<file path="src/rtl/step_input_ctrl.sv">
// Synchronise, debounce and auto-repeat the up/down switches for the digit counter.
// Define STEP_AUTOREPEAT_EN for held-switch auto-repeat; otherwise one step per press.
module step_input_ctrl #(
  parameter int DEBOUNCE_CYCLES = 4,
  parameter int REPEAT_DELAY    = 16,
  parameter int REPEAT_PERIOD   = 4
) (
  input  logic clock,
  input  logic reset,
  input  logic sw_up,
  input  logic sw_down,
  output logic step,
  output logic direction,
  output logic up_clean,
  output logic down_clean,
  output logic busy
);

  localparam int CW = $clog2(DEBOUNCE_CYCLES + 1);
  localparam int TW = $clog2(REPEAT_DELAY + 1);
  localparam logic [CW-1:0] C_LAST = CW'(DEBOUNCE_CYCLES - 1);

  typedef enum logic [2:0] {
    S_IDLE,
    S_FIRST,
    S_DELAY,
    S_REPEAT,
    S_LOCK
  } state_t;

  // Channel 1 is up, channel 0 is down.
  logic [1:0]    w_raw;
  logic [1:0]    r_s1;
  logic [1:0]    r_s2;
  logic [1:0]    r_clean;
  logic [CW-1:0] r_cnt [2];

  state_t r_state;
  logic   r_step;
  logic   r_dir;
  logic   r_busy;
  logic   w_act;
  logic   w_oth;

  assign w_raw      = {sw_up, sw_down};
  assign step       = r_step;
  assign direction  = r_dir;
  assign up_clean   = r_clean[1];
  assign down_clean = r_clean[0];
  assign busy       = r_busy;

  assign w_act = r_dir ? r_clean[1] : r_clean[0];
  assign w_oth = r_dir ? r_clean[0] : r_clean[1];

  always_ff @(posedge clock) begin
    if (reset) begin
      r_s1 <= '0;
      r_s2 <= '0;
    end else begin
      r_s1 <= w_raw;
      r_s2 <= r_s1;
    end
  end

  always_ff @(posedge clock) begin
    for (int i = 0; i < 2; i++) begin
      if (reset) begin
        r_cnt[i]   <= '0;
        r_clean[i] <= 1'b0;
      end else if (r_s2[i] == r_clean[i]) begin
        r_cnt[i] <= '0;
      end else if (r_cnt[i] == C_LAST) begin
        r_cnt[i]   <= '0;
        r_clean[i] <= ~r_clean[i];
      end else begin
        r_cnt[i] <= r_cnt[i] + CW'(1);
      end
    end
  end

`ifdef STEP_AUTOREPEAT_EN
  logic [TW-1:0] r_timer;
`else
  logic [TW-1:0] w_unused_rpt;
  assign w_unused_rpt = TW'(REPEAT_PERIOD);
`endif

  always_ff @(posedge clock) begin
    if (reset) begin
      r_state <= S_IDLE;
      r_step  <= 1'b0;
      r_dir   <= 1'b1;
      r_busy  <= 1'b0;
`ifdef STEP_AUTOREPEAT_EN
      r_timer <= '0;
`endif
    end else begin
      r_step <= 1'b0;
      unique case (r_state)
        S_IDLE: begin
          if (r_clean[1] && r_clean[0]) begin
            r_state <= S_LOCK;
            r_busy  <= 1'b1;
          end else if (r_clean[1] || r_clean[0]) begin
            r_state <= S_FIRST;
            r_step  <= 1'b1;
            r_dir   <= r_clean[1];
            r_busy  <= 1'b1;
          end
        end
        S_LOCK: begin
          if (!r_clean[1] && !r_clean[0]) begin
            r_state <= S_IDLE;
            r_busy  <= 1'b0;
          end
        end
        default: begin
          // A second switch wins over release so a crossover never steps.
          if (w_oth) begin
            r_state <= S_LOCK;
          end else if (!w_act) begin
            r_state <= S_IDLE;
            r_busy  <= 1'b0;
          end else if (r_state == S_FIRST) begin
            r_state <= S_DELAY;
`ifdef STEP_AUTOREPEAT_EN
            r_timer <= TW'(1);
          end else if (r_state == S_DELAY) begin
            if (r_timer >= TW'(REPEAT_DELAY - 1)) begin
              r_state <= S_REPEAT;
              r_step  <= 1'b1;
              r_timer <= TW'(1);
            end else begin
              r_timer <= r_timer + TW'(1);
            end
          end else begin
            if (r_timer == TW'(REPEAT_PERIOD)) begin
              r_step  <= 1'b1;
              r_timer <= TW'(1);
            end else begin
              r_timer <= r_timer + TW'(1);
            end
`endif
          end
        end
      endcase
    end
  end

endmodule

</file>
<file path="config.mk">
export PLATFORM = ihp-sg13g2
export DESIGN_NAME = step_input_ctrl
export DESIGN_NICKNAME = d
export VERILOG_FILES = /design/src/rtl/step_input_ctrl.sv
export SDC_FILE = /design/constraint.sdc
export NUM_CORES = 1
export LEC_CHECK = 0
export ABC_AREA = 1
export BUFFER_PORTS_ARGS = -buffer_cell sg13g2_buf_4
export CORE_AREA = 18 18 81 84
export CTS_CLUSTER_DIAMETER = 150
export DETAILED_ROUTE_END_ITERATION = 10
export DIE_AREA = 0 0 99 102
export SYNTH_ARGS = -nofsm -noshare
export SYNTH_HDL_FRONTEND = slang
export SYNTH_SLANG_ARGS = --single-unit
</file>
<file path="constraint.sdc">
create_clock -name clock -period 1.35 [get_ports clock]
set_clock_uncertainty 0.2 [all_clocks]
set_input_delay 0.27 -clock clock [delete_from_list [all_inputs] [get_ports clock]]
set_output_delay 0.27 -clock clock [all_outputs]
set_load 0.05 [all_outputs]
</file>
# Word-level counts from Yosys, hierarchy flattened
# Memory sizes are Yosys's and may differ from the RTL's.
# Index checks and enable logic that the tools add are counted.
dict set report op_classes {
  add_sub_neg 2
  n_eq_ne 11
  n_mux 46
  n_reduce_logical 12
  n_bitwise 12
}
# cell count
set ops {}
lappend ops {{$mux 3} 12}
lappend ops {{$mux 1} 32}
lappend ops {{$add 3x1->3 const B} 2}
lappend ops {{$eq 3x2->1 const B} 2}
lappend ops {{$ne 3x1->1 const B} 2}
lappend ops {{$not 1->1} 6}
lappend ops {{$or 1x1->1} 6}
lappend ops {{$pmux 3 s2} 1}
lappend ops {{$reduce_and 3->1} 2}
lappend ops {{$ne 5x1->1 const B} 1}
lappend ops {{$reduce_and 2->1} 2}
lappend ops {{$reduce_and 4->1} 1}
lappend ops {{$eq 3x1->1 const B} 1}
lappend ops {{$eq 3x3->1 const B} 1}
lappend ops {{$logic_not 3->1} 1}
lappend ops {{$ne 3x3->1 const B} 1}
lappend ops {{$reduce_or 3->1} 1}
lappend ops {{$eq 1x1->1} 2}
lappend ops {{$logic_and 1x1->1} 2}
lappend ops {{$logic_not 1->1} 2}
lappend ops {{$ne 2x2->1 const B} 1}
lappend ops {{$pmux 1 s2} 1}
lappend ops {{$logic_or 1x1->1} 1}
dict set report word_totals {
  memories 1
  ff_bits 12
  word_cells 92
  ram_bits 6
  in_bits 4
  out_inout_bits 5
}
# memory depth word_bits rd rd_clocked_by_memory_dff wr line_no
set memory_table {}
lappend memory_table {r_cnt 2 3 2 0 2 36} ;# logic [CW-1:0] r_cnt [2];

# Depth between registers and ports, before layout
# Gate-level depths: netlist (run 1).
# An unclocked memory read counts as a cell.
dict set report logic_depth {
  depth_word 8
  ltp_mapped 7
  ltp_nobuf 7
}

# Worst setup path before layout (run 1)
# No wires, ideal clock.
dict set report synth_timing {
  path_kind {flip-flop to flip-flop}
  start {reg r_clean[1]}
  end {reg r_dir (netlist: direction)}
  period_less_slack_ns 1.154
  stages_incl_launch_ff 6
  setup_ns 0.123
  n_path_buf 0
  arrival_ns 0.832
  setup_slack_ns 0.196
  t_required_ns 1.027
  path_cell_list {dfrbpq_1 nor2_2 inv_2 nand4_1 a21oi_1 o21ai_1}
}
dict set report synth_via {
  elab_chain_len 3
  word_cells_on_any_way 4
  cone_classes {bitwise: 1; reduce/logical: 3}
}
# element line_no
set synth_lines {}
lappend synth_lines {{start: declaration} 35} ;# logic [1:0] r_clean;
lappend synth_lines {{start signal: indexed assignment} 74} ;# r_clean[i] <= ~r_clean[i];
lappend synth_lines {{$logic_and 1x1->1} 101} ;# if (r_clean[1] && r_clean[0]) begin
lappend synth_lines {{$not 1->1 (no line)} --}
lappend synth_lines {{$reduce_and 3->1 (no line)} --}
lappend synth_lines {{end signal: assignment} 107} ;# r_dir <= r_clean[1];
lappend synth_lines {{end: declaration} 40} ;# logic r_dir;
# Parallel ways exist; a longest one is shown, timed or not.
# A chain may end at the register's enable or synchronous reset.

# Worst setup path in the final report (run 1)
dict set report layout_timing {
  start {reg r_clean[1]}
  end {out up_clean}
}
# element line_no
set layout_lines {}
lappend layout_lines {{end: declaration} 14} ;# output logic up_clean,
# No word-level cell between the ends.

==> metrics.md, run 1 <==
| Metric | Value |
|---|---|
| Drt pass-1 iters | 4 |
| CP max stage delay | 0.29 ns |
| Period minus WS final | 1.140 ns |
| Synthesized flop and latch total | 18 |
| Worst Setup SP | r_clean[1] |
| Core Area | 4010 um^2 |
| Vias | 599 |
| R2r setup slk | 0.25 ns |
| Pwr Density | 528.9 nW/um^2 |
| Clk Latency, worst-skew pair | 0.19 ns |
| Worst r2r dst | direction |
| Period utilization | 84.42% |
| CP max FO | 8 |
| WP depth | 1 |
| Die W | 99 um |
| DIE AREA | 10100 um^2 |
| Crit path max-delay family | flip-flops |
| FF/Latch Area | 881.8 um^2 |
| CTS sink cnt | 18 |
| Die height | 102 um |
| Initial antenna violation count | 0 |
| # diodes | 0 |
| Post-Synthesis Cells | 91 |
| Share of post-route cells with drive strength above 1 | 14.40% |
| Area contributors post-synth | dfrbpq_1, nand2_1, a21oi_1, inv_1, nor2b_1 |
| Commonest cells post-synth | dfrbpq_1, nand2_1, inv_1 |
| Slew Viols, Final | 0 |
| Seq/Total Area, Yosys | 59.56% |
| CTS root buffer | buf_2 |
| H-tree levels | 2 |
| R2r worst-path depth | 5 |
| Post-Syn Area per Cell | 16.27 um^2 |
| Worst Setup EP | up_clean |
| WS Path Type | reg -> out |
| Setup crit start kind | flip-flop |
| Synthesized cell area | 1481 um^2 |
| WL Metal4 | 63 um |
| CTS max path bufs | 2 |
| Post-route ant nets | 0 |
| Primary FF master, synth | dfrbpq_1 |
| P&R area growth vs syn | 21.69% |
| PortBufs | 8 |
| CTS buffer count | 5 |
| Hold_ws | 0.02431 ns |
| Rel. slew slack | 91.78% |
| LEAKAGE | 0.1443 uW |
| Sw Share | 14.11% |
| DRC marker count from the first detailed-route iteration | 49 |
| Nets | 129 |
| Tap cell count | 0 |
| Syn. warnings | 1 |
| Synth unique cells | 18 |
| Highest routed layer | Metal5 |
| Post-route setup TNS | 0 ns |
| Max Clock Freq | 0.8775 GHz |
| CP Cell Sequence | buf_4 |
| Max-fanout violation count | 0 |
| RSZ-0062 raised after global routing | no |
| Count leader, synth | dfrbpq_1 |
| Logic pwr share | 3.8% |
| Top cell type's share of synthesized area | 59.56% |
| Vias/cell | 4.792 |
| Switching pwr | 134.4 uW |
| # rows | 17 |
| Peak supply drop | 4.086 mV |
| Post-Route WL | 2.070 mm |
| Residual DRC | 0 |
| CTS tree | built |
| Multi-input logic area | 504.4 um^2 |
| Starting Density | 36.92% |
| # IOs | 9 |
| Post-detail-place hpwl | 1.663 mm |
| GPL Wtd Cong | 0.4705 |
| Reg power frac | 76.3% |
| Worst-margin pin slew | 0.2062 ns |
| Largest net degree at the start of global routing | 9 |
| Status | complete, no violations |
| Vias in the first global route | 634 |
| Metal3 WL | 775 um |
| Largest area contributor in the synthesized netlist | dfrbpq_1 |
| WP data arrival | 0.67 ns |
| Setup crit end kind | output pin |
| Clk pin slew, worst setup/hold paths | 0.05 ns |
| Critical Path Slowest Stage Cell | dfrbpq_1 |
| FILL cells | 248 |
| Req. time, crit path | 0.88 ns |
| Global Route Usage Sum | 3.567% |
| First-pass GRT wire length | 3.686 mm |
| Clock Power Share | 20.0% |
| Max-cap violations | 0 |
| Fin. Hold Viols | 0 |
| DRT Metal2 WL | 1.215 mm |
| Average routed wire per standard cell | 16.56 um |
| Internal | 818.4 uW |
| GRT overflow | 0 |
| Buffers plus inverters on the worst setup path | 1 |
| Worst reg2reg startpoint | r_clean[1] |
| Setup-failing EPs final | 0 |
| Hold crit path type | in -> reg |
==> placed cells by master, fill, tap and decap left out, types with 5 or more instances in the layout <==
master    synthesis  layout
a21oi_1          10      10
buf_2             0       5
buf_4             1       8
dfrbpq_1         18      18
inv_1            12      14
nand2_1          15      15
nor2_1            7       7
nor2b_1           7       7
o21ai_1           5       5
tiehi             1      18
==> per-layer routing <==
layer / up-vias / global-route usage [%]
Metal1: 349 / -
Metal5: - / 0
Metal3: 10 / 5.054
Metal2: 238 / 9.450
Metal4: 2 / 0.2351
==> logic make-up (layout without fill, tap and decap cells) <==
kind of cell,count (synthesis),in the layout,share of synthesized area (%)
xor gates and xnor gates,1,1,0.9804
AOI/OAI and AO/OA,16,16,10.05
DFF,18,18,59.56
buffers and inverters,14,31,5.882
and+or+nand+nor,41,41,23.04
other,1,18,0.4902
==> stage by stage <==
stage | total power [uW] | setup slack, ns | area [um^2] | instances | utilization (%)
6_report | 952.9 | 0.2104 | 1802 | 125 | 44.93
5_1_grt | 993.2 | 0.1340 | 1802 | 125 | 44.93
4_1_cts | 959.5 | 0.1950 | 1769 | 123 | 44.12
3_5_place_dp | 770.2 | 0.2728 | 1713 | 116 | 42.71
3_3_place_gp | 768.7 | 0.2917 | 1713 | 116 | 42.71
2_1_floorplan | 761.1 | 0.1957 | 1604 | 108 | -
==> registers in the layout, indices dropped and copies added, names as in the netlist <==
signal,flops
busy,1
direction,1
r_clean,2
r_cnt,6
r_s1,2
r_s2,2
r_state,3
step,1
==> layout make-up <==
cell class                 instances  share of cell area [%]
clock inverter                     2                  0.6042
inverter                          13                   4.028
clock buffer                       5                   2.518
sequential                        18                   48.94
timing repair buffer              11                   8.661
multi-input combinational         58                   28.00
tie                               18                   7.251
==> how the worst min path moves through the flow <==
stage,end,slack (ns),depth (start not counted),from
floorplan,r_cnt[0][0],0.04,1,r_cnt[0][0]
global placement,r_s2[1],0.05,1,r_s1[1]
detailed placement,r_s2[1],0.05,1,r_s1[1]
CTS,r_s1[0],0.01,2,sw_down
global route,r_state[0],0.0005,2,reset
finish,r_state[0],0.02,2,reset
==> power by group through the flow <==
| stage | clock [uW] | combinational (uW) | sequential [uW] |
|---|---|---|---|
| floorplan | 0 | 24.2 | 737 |
| global placement | 0 | 31.2 | 738 |
| detailed placement | 0 | 32.4 | 738 |
| CTS | 201 | 32.4 | 726 |
| global route | 226 | 42.3 | 725 |
| finish | 190 | 36.1 | 727 |
==> repair_timing <==
item,in CTS,in global routing
setup buffers,0,0
gates resized for setup,0,0
endpoints found under the hold margin,0,2
hold buffers,0,2
No activity file was read; power rests on OpenSTA's default activity.
==> inputs of run 2 (changes only) <==
==> constraint.sdc (replaced) <==
create_clock -name clock -period 1 [get_ports clock]
set_clock_uncertainty 0.2 [all_clocks]
set_input_delay 0.2 -clock clock [delete_from_list [all_inputs] [get_ports clock]]
set_output_delay 0.2 -clock clock [all_outputs]
set_load 0.05 [all_outputs]
==> run 2 against run 1 <==
Compared with the run above:
- the run now ends with setup timing unresolved
- clock power up 45%
- non-clock buffer count up 9
- die area unchanged
- first-iteration DRC count up 22%
- combinational power up 38%
==> metrics.md, run 2 (same netlist as run 1, synthesis figures left out) <==
| Metric | Value |
|---|---|
| Vias/cell | 4.726 |
| First-pass GRT wire length | 3.592 mm |
| Rel. slew slack | 93.08% |
| Most frequent cells in the layout | tiehi, dfrbpq_1, inv_1, nand2_1, a21oi_1 |
| Post-route ant nets | 0 |
| Max-cap violations | 0 |
| Failing checks | setup timing |
| Largest net degree at the start of global routing | 9 |
| P&R area growth vs syn | 36.40% |
| Placed Cells | 121 |
| Global Route Usage Sum | 3.452% |
| Status | finished with violations |
| GPL Wtd Cong | 0.4714 |
| Core Area | 4010 um^2 |
| # rows | 17 |
| CTS sink cnt | 18 |
| Vias | 638 |
| Period minus WS final | 1.016 ns |
| Largest register FFs | 6 |
| GR Layer Usage Metal3 | 5.500% |
| WS Path Type | reg -> reg |
| Clk Latency, worst-skew pair | 0.19 ns |
| GRT overflow | 0 |
| CP max stage delay | 0.23 ns |
| Setup crit start kind | flip-flop |
| Fin. Hold Viols | 0 |
| Biggest register | r_cnt |
| Clk pin slew, worst setup/hold paths | 0.06 ns |
| Commonest non-fill, non-tap cell in the layout | tiehi |
| Share of post-route cells with drive strength above 1 | 22.96% |
| DRC marker count from the first detailed-route iteration | 60 |
| Tap cell count | 0 |
| Setup-failing EPs final | 2 |
| Post-detail-place hpwl | 1.591 mm |
| WL Metal4 | 52 um |
| Period utilization | 101.6% |
| CTS max path bufs | 2 |
| GRT Metal2 Usage | 8.604% |
| DRT Metal2 WL | 1.148 mm |
| Setup crit end kind | flip-flop |
| CTS tree | built |
| Slew Viols, Final | 0 |
| # IOs | 9 |
| Initial antenna violation count | 0 |
| H-tree levels | 2 |
| CTS buffer count | 5 |
| PortBufs | 8 |
| # diodes | 0 |
| FILL cells | 221 |
| Die height | 102 um |
| Vias in the first global route | 640 |
| Average routed wire per standard cell | 15.50 um |
| CP max FO | 5 |
| Worst-margin pin slew | 0.1735 ns |
| RSZ-0062 raised after global routing | yes |
| Nets | 138 |
| DIE AREA | 10100 um^2 |
| Post-route setup TNS | -0.01591 ns |
| Hold crit path type | reg -> reg |
| GR Util Metal4 | 0% |
| Grt peak-use layer | Metal2 |
| Pwr Density | 646.2 nW/um^2 |
| Drt pass-1 iters | 4 |
| CTS root buffer | buf_2 |
| Max-fanout violation count | 0 |
| WP data arrival | 0.88 ns |
| Metal3 WL | 890 um |
| Top Registers | r_cnt x6, r_state x3 |
| Die W | 99 um |
| CP Cell Sequence | nand2_2 -> buf_2 -> nand4_1 -> buf_2 -> buf_1 -> nor2_1 |
| Max Clock Freq | 0.9847 GHz |
| Finished Layout Cells | 135 |
| Residual DRC | 0 |
| PnR worst setup slack | -0.01552 ns |
| Critical Path Slowest Stage Cell | dfrbpq_2 |
| Req. time, crit path | 0.87 ns |
| LEAKAGE | 0.1385 uW |
| Most frequent CP cell | buf_2 |
| Starting Density | 36.92% |
| Peak supply drop | 9.279 mV |
| Hold_ws | 0.06894 ns |
| Post-Route WL | 2.092 mm |
[run 2: cell types whose count changed in the layout (fill, tap and decap cells not counted), sizes merged]
| cell | change |
|---|---|
| buf | +10 |
[run 2: final timing paths]
kind / start / slack, ns / end / cells past startpoint
worst min-delay path: r_s1[0] / 0.07 / r_s2[0] / 1
worst min register to register: r_s1[0] / 0.07 / r_s2[0] / 1
worst max register to register: r_clean[1] / -0.02 / step / 6
worst max-delay path: r_clean[1] / -0.02 / step / 6
[run 2: stage by stage]
step	worst slack [ns]	power, uW	utilization (%)	instance area [um^2]
CTS	-0.0002450	1314	48.96	1963
finish	-0.01552	1305	50.36	2019
floorplan	-0.02251	1028	-	1609
global placement	0.04329	1038	43.76	1755
detailed placement	0.02755	1039	43.76	1755
global route	-0.07870	1353	50.36	2019
[run 2: routing by layer]
layer   part of all wire [%]  vias to the layer above
Metal3                    43                       12
Metal1                     -                      369
Metal2                    55                      257
Metal5                     0                        -
Metal4                   2.5                        0
[run 2: worst max-delay path, delay by kind of cell, from the launching register on]
kind / cells / cell delay [ns]
buf+inv: 3 / 0.26
flops: 1 / 0.23
simple gates: 3 / 0.20
[run 2: area by class of cell]
type                            count  area, um^2  area share (%)
Clock buffer                        6       52.62           2.606
Tie cell                           18       130.6           6.469
Timing Repair Buffer               20       346.6           17.16
Multi-Input combinational cell     58       517.1           25.61
Sequential cell                    18       887.2           43.94
Inverter                           13       74.39           3.684
Clock inverter                      2       10.89          0.5391
[run 2: power breakdown]
part	switching, uW	total (uW)	internal [uW]
logic	26.4	49.7	23.3
registers	3.45	980	977
clock network	159	275	116
total	188	1300	1120
[run 2: repair_timing]
action / in CTS / in global routing
hold buffers: 2 / 0
endpoints found under the hold margin: 2 / 0
setup endpoints to repair: 3 / 9
setup buffers: 1 / 3
resized for setup: 10 / 7
pin swaps: 0 / 5
==> inputs of run 3 (changes only) <==
==> constraint.sdc (replaced) <==
create_clock -name clock -period 1 [get_ports clock]
set_clock_uncertainty 0.2 [all_clocks]
set_input_delay 0.1 -clock clock [delete_from_list [all_inputs] [get_ports clock]]
set_output_delay 0.1 -clock clock [all_outputs]
set_load 0.05 [all_outputs]
==> run 3 against run 2 <==
Compared with the run above:
- the run ends with hold timing, setup timing unresolved
- die area did not move
- cell area fell by 4.4%
- via count did not move
- clock power rose by 3%
- wire length rose by 9.8%
- utilization fell by 2.2 points
- register-to-register slack got worse by 0.02 ns
==> metrics.md, run 3 (same netlist as run 1, synthesis figures left out) <==
| Metric | Value |
|---|---|
| Max-fanout violation count | 0 |
| Die height | 102 um |
| # rows | 17 |
| P&R area growth vs syn | 30.39% |
| Initial antenna violation count | 0 |
| Clk Latency, worst-skew pair | 0.19 ns |
| WP data arrival | 0.91 ns |
| Period utilization | 103.7% |
| Setup crit start kind | flip-flop |
| Peak supply drop | 5.192 mV |
| R2r worst-path depth | 6 |
| Period minus WS final | 1.037 ns |
| PortBufs | 8 |
| Most frequent cells in the layout | tiehi, nand2_1, dfrbpq_1 |
| Max Clock Freq | 0.9646 GHz |
| Biggest register | r_cnt |
| CTS tree | built |
| GPL Wtd Cong | 0.4700 |
| Post-route setup TNS | -0.03675 ns |
| Vias | 638 |
| Commonest non-fill, non-tap cell in the layout | tiehi |
| H-tree levels | 2 |
| Critical Path Slowest Stage Cell | dfrbpq_2 |
| RSZ-0062 raised after global routing | yes |
| CP max FO | 6 |
| LEAKAGE | 0.1375 uW |
| Post-detail-place hpwl | 1.605 mm |
| Pwr Density | 681.3 nW/um^2 |
| CTS buffer count | 5 |
| Status | finished with violations |
| DIE AREA | 10100 um^2 |
| Req. time, crit path | 0.88 ns |
| Slew Viols, Final | 0 |
| Die W | 99 um |
| CP max stage delay | 0.23 ns |
| Average routed wire per standard cell | 16.90 um |
| Hold buffers post-CTS | 3 |
| Residual DRC | 0 |
| Worst-margin pin slew | 0.1535 ns |
| Share of post-route cells with drive strength above 1 | 21.32% |
| CP Cell Sequence | nor2_2 -> inv_2 -> nand4_1 -> buf_2 -> a21oi_1 -> o21ai_1 |
| WHS Endpoint | r_state[0] |
| Post-Route WL | 2.298 mm |
| Setup crit end kind | flip-flop |
| Hold crit path type | in -> reg |
| Rel. slew slack | 93.88% |
| # IOs | 9 |
| # diodes | 0 |
| Core Area | 4010 um^2 |
| R2r setup slk | -0.04 ns |
| CTS sink cnt | 18 |
| Worst reg2reg startpoint | r_clean[0] |
| HP Start | reset |
| Post-route ant nets | 0 |
| WS Path Type | reg -> reg |
| Setup-failing EPs final | 1 |
| Global Route Usage Sum | 3.692% |
| CTS root buffer | buf_2 |
| Failing checks | hold timing, setup timing |
| Starting Density | 36.92% |
| Max-cap violations | 0 |
| Vias in the first global route | 651 |
| Largest register FFs | 6 |
| CTS max path bufs | 2 |
| Clk pin slew, worst setup/hold paths | 0.06 ns |
| GRT overflow | 0 |
| DRC marker count from the first detailed-route iteration | 39 |
| Top Registers | r_cnt x6, r_state x3 |
| Largest net degree at the start of global routing | 8 |
| Nets | 139 |
| Vias/cell | 4.691 |
| First-pass GRT wire length | 3.808 mm |
| Hold_ws | -0.1416 ns |
| Hold Path Stages | 2 |
| PnR worst setup slack | -0.03675 ns |
| Fin. Hold Viols | 5 |
| Drt pass-1 iters | 4 |
| Tap cell count | 0 |
| Worst r2r dst | direction |
==> run 3: cell types whose count changed in the layout (fill, tap and decap cells not counted), moves of 2 or more <==
cell      before  now
buf_1          5    8
buf_16         2    0
buf_8          4    2
dfrbpq_1      15   13
dfrbpq_2       3    5
==> run 3: stage by stage <==
step	cell area (um^2)	total power, uW	utilization (%)	setup WS (ns)	std cells
after floorplan	1609	1028	-	-0.02251	108
after global placement	1740	1039	43.39	-0.02495	119
after detailed placement	1740	1040	43.39	-0.02913	119
after CTS	1885	1326	47.01	0.0008047	134
after global routing	1931	1367	48.14	-0.09490	136
final	1931	1315	48.14	-0.03675	136
==> run 3: worst max path at each step <==
stage | startpoint | endpoint
after floorplan | r_clean[1] | direction
after global placement | r_state[0] | direction
final | r_clean[0] | direction
after detailed placement | r_state[0] | direction
after global routing | r_state[1] | r_state[2]
after CTS | r_state[0] | direction
==> run 3: where the power goes <==
group | total [uW] | internal [uW] | switching, uW
logic | 52.1 | 25.1 | 27.0
clock network | 283 | 117 | 166
registers | 981 | 977 | 4.12
==> run 3: routing by layer <==
layer / wire [um] / part of all wire (%) / up-vias / GRT usage, %
Metal4: 63 / 2.7 / 0 / 0
Metal3: 891 / 39 / 11 / 5.834
Metal2: 1343 / 58 / 256 / 9.262
Metal5: 0 / 0 / - / 0
Metal1: - / - / 371 / -
==> run 3: repair_timing <==
item                                    in CTS  in global routing
endpoints found under the hold margin        9                  5
setup buffers                                4                  3
pin swaps                                    1                  4
endpoints found under the setup margin       3                 11
resized for setup                            0                  8
==> run 3: layout make-up <==
cell class,instances,area [um^2]
Clock inverter,2,10.89
Tie cell,18,130.6
Clock buffer,6,52.62
Fill cell,243,2079
Timing Repair Buffer,21,261.3
Sequential cell,18,890.9
Multi-Input combinational cell,58,508.0
Inverter,13,76.20
==> run 3: critical path: cells and delay by family, from the launching register on <==
kind | cells | cell delay [ns]
buffers and inverters | 2 | 0.17
AND/OR/NAND/NOR | 2 | 0.19
flip-flops | 1 | 0.23
AO/OA/AOI/OAI | 2 | 0.12
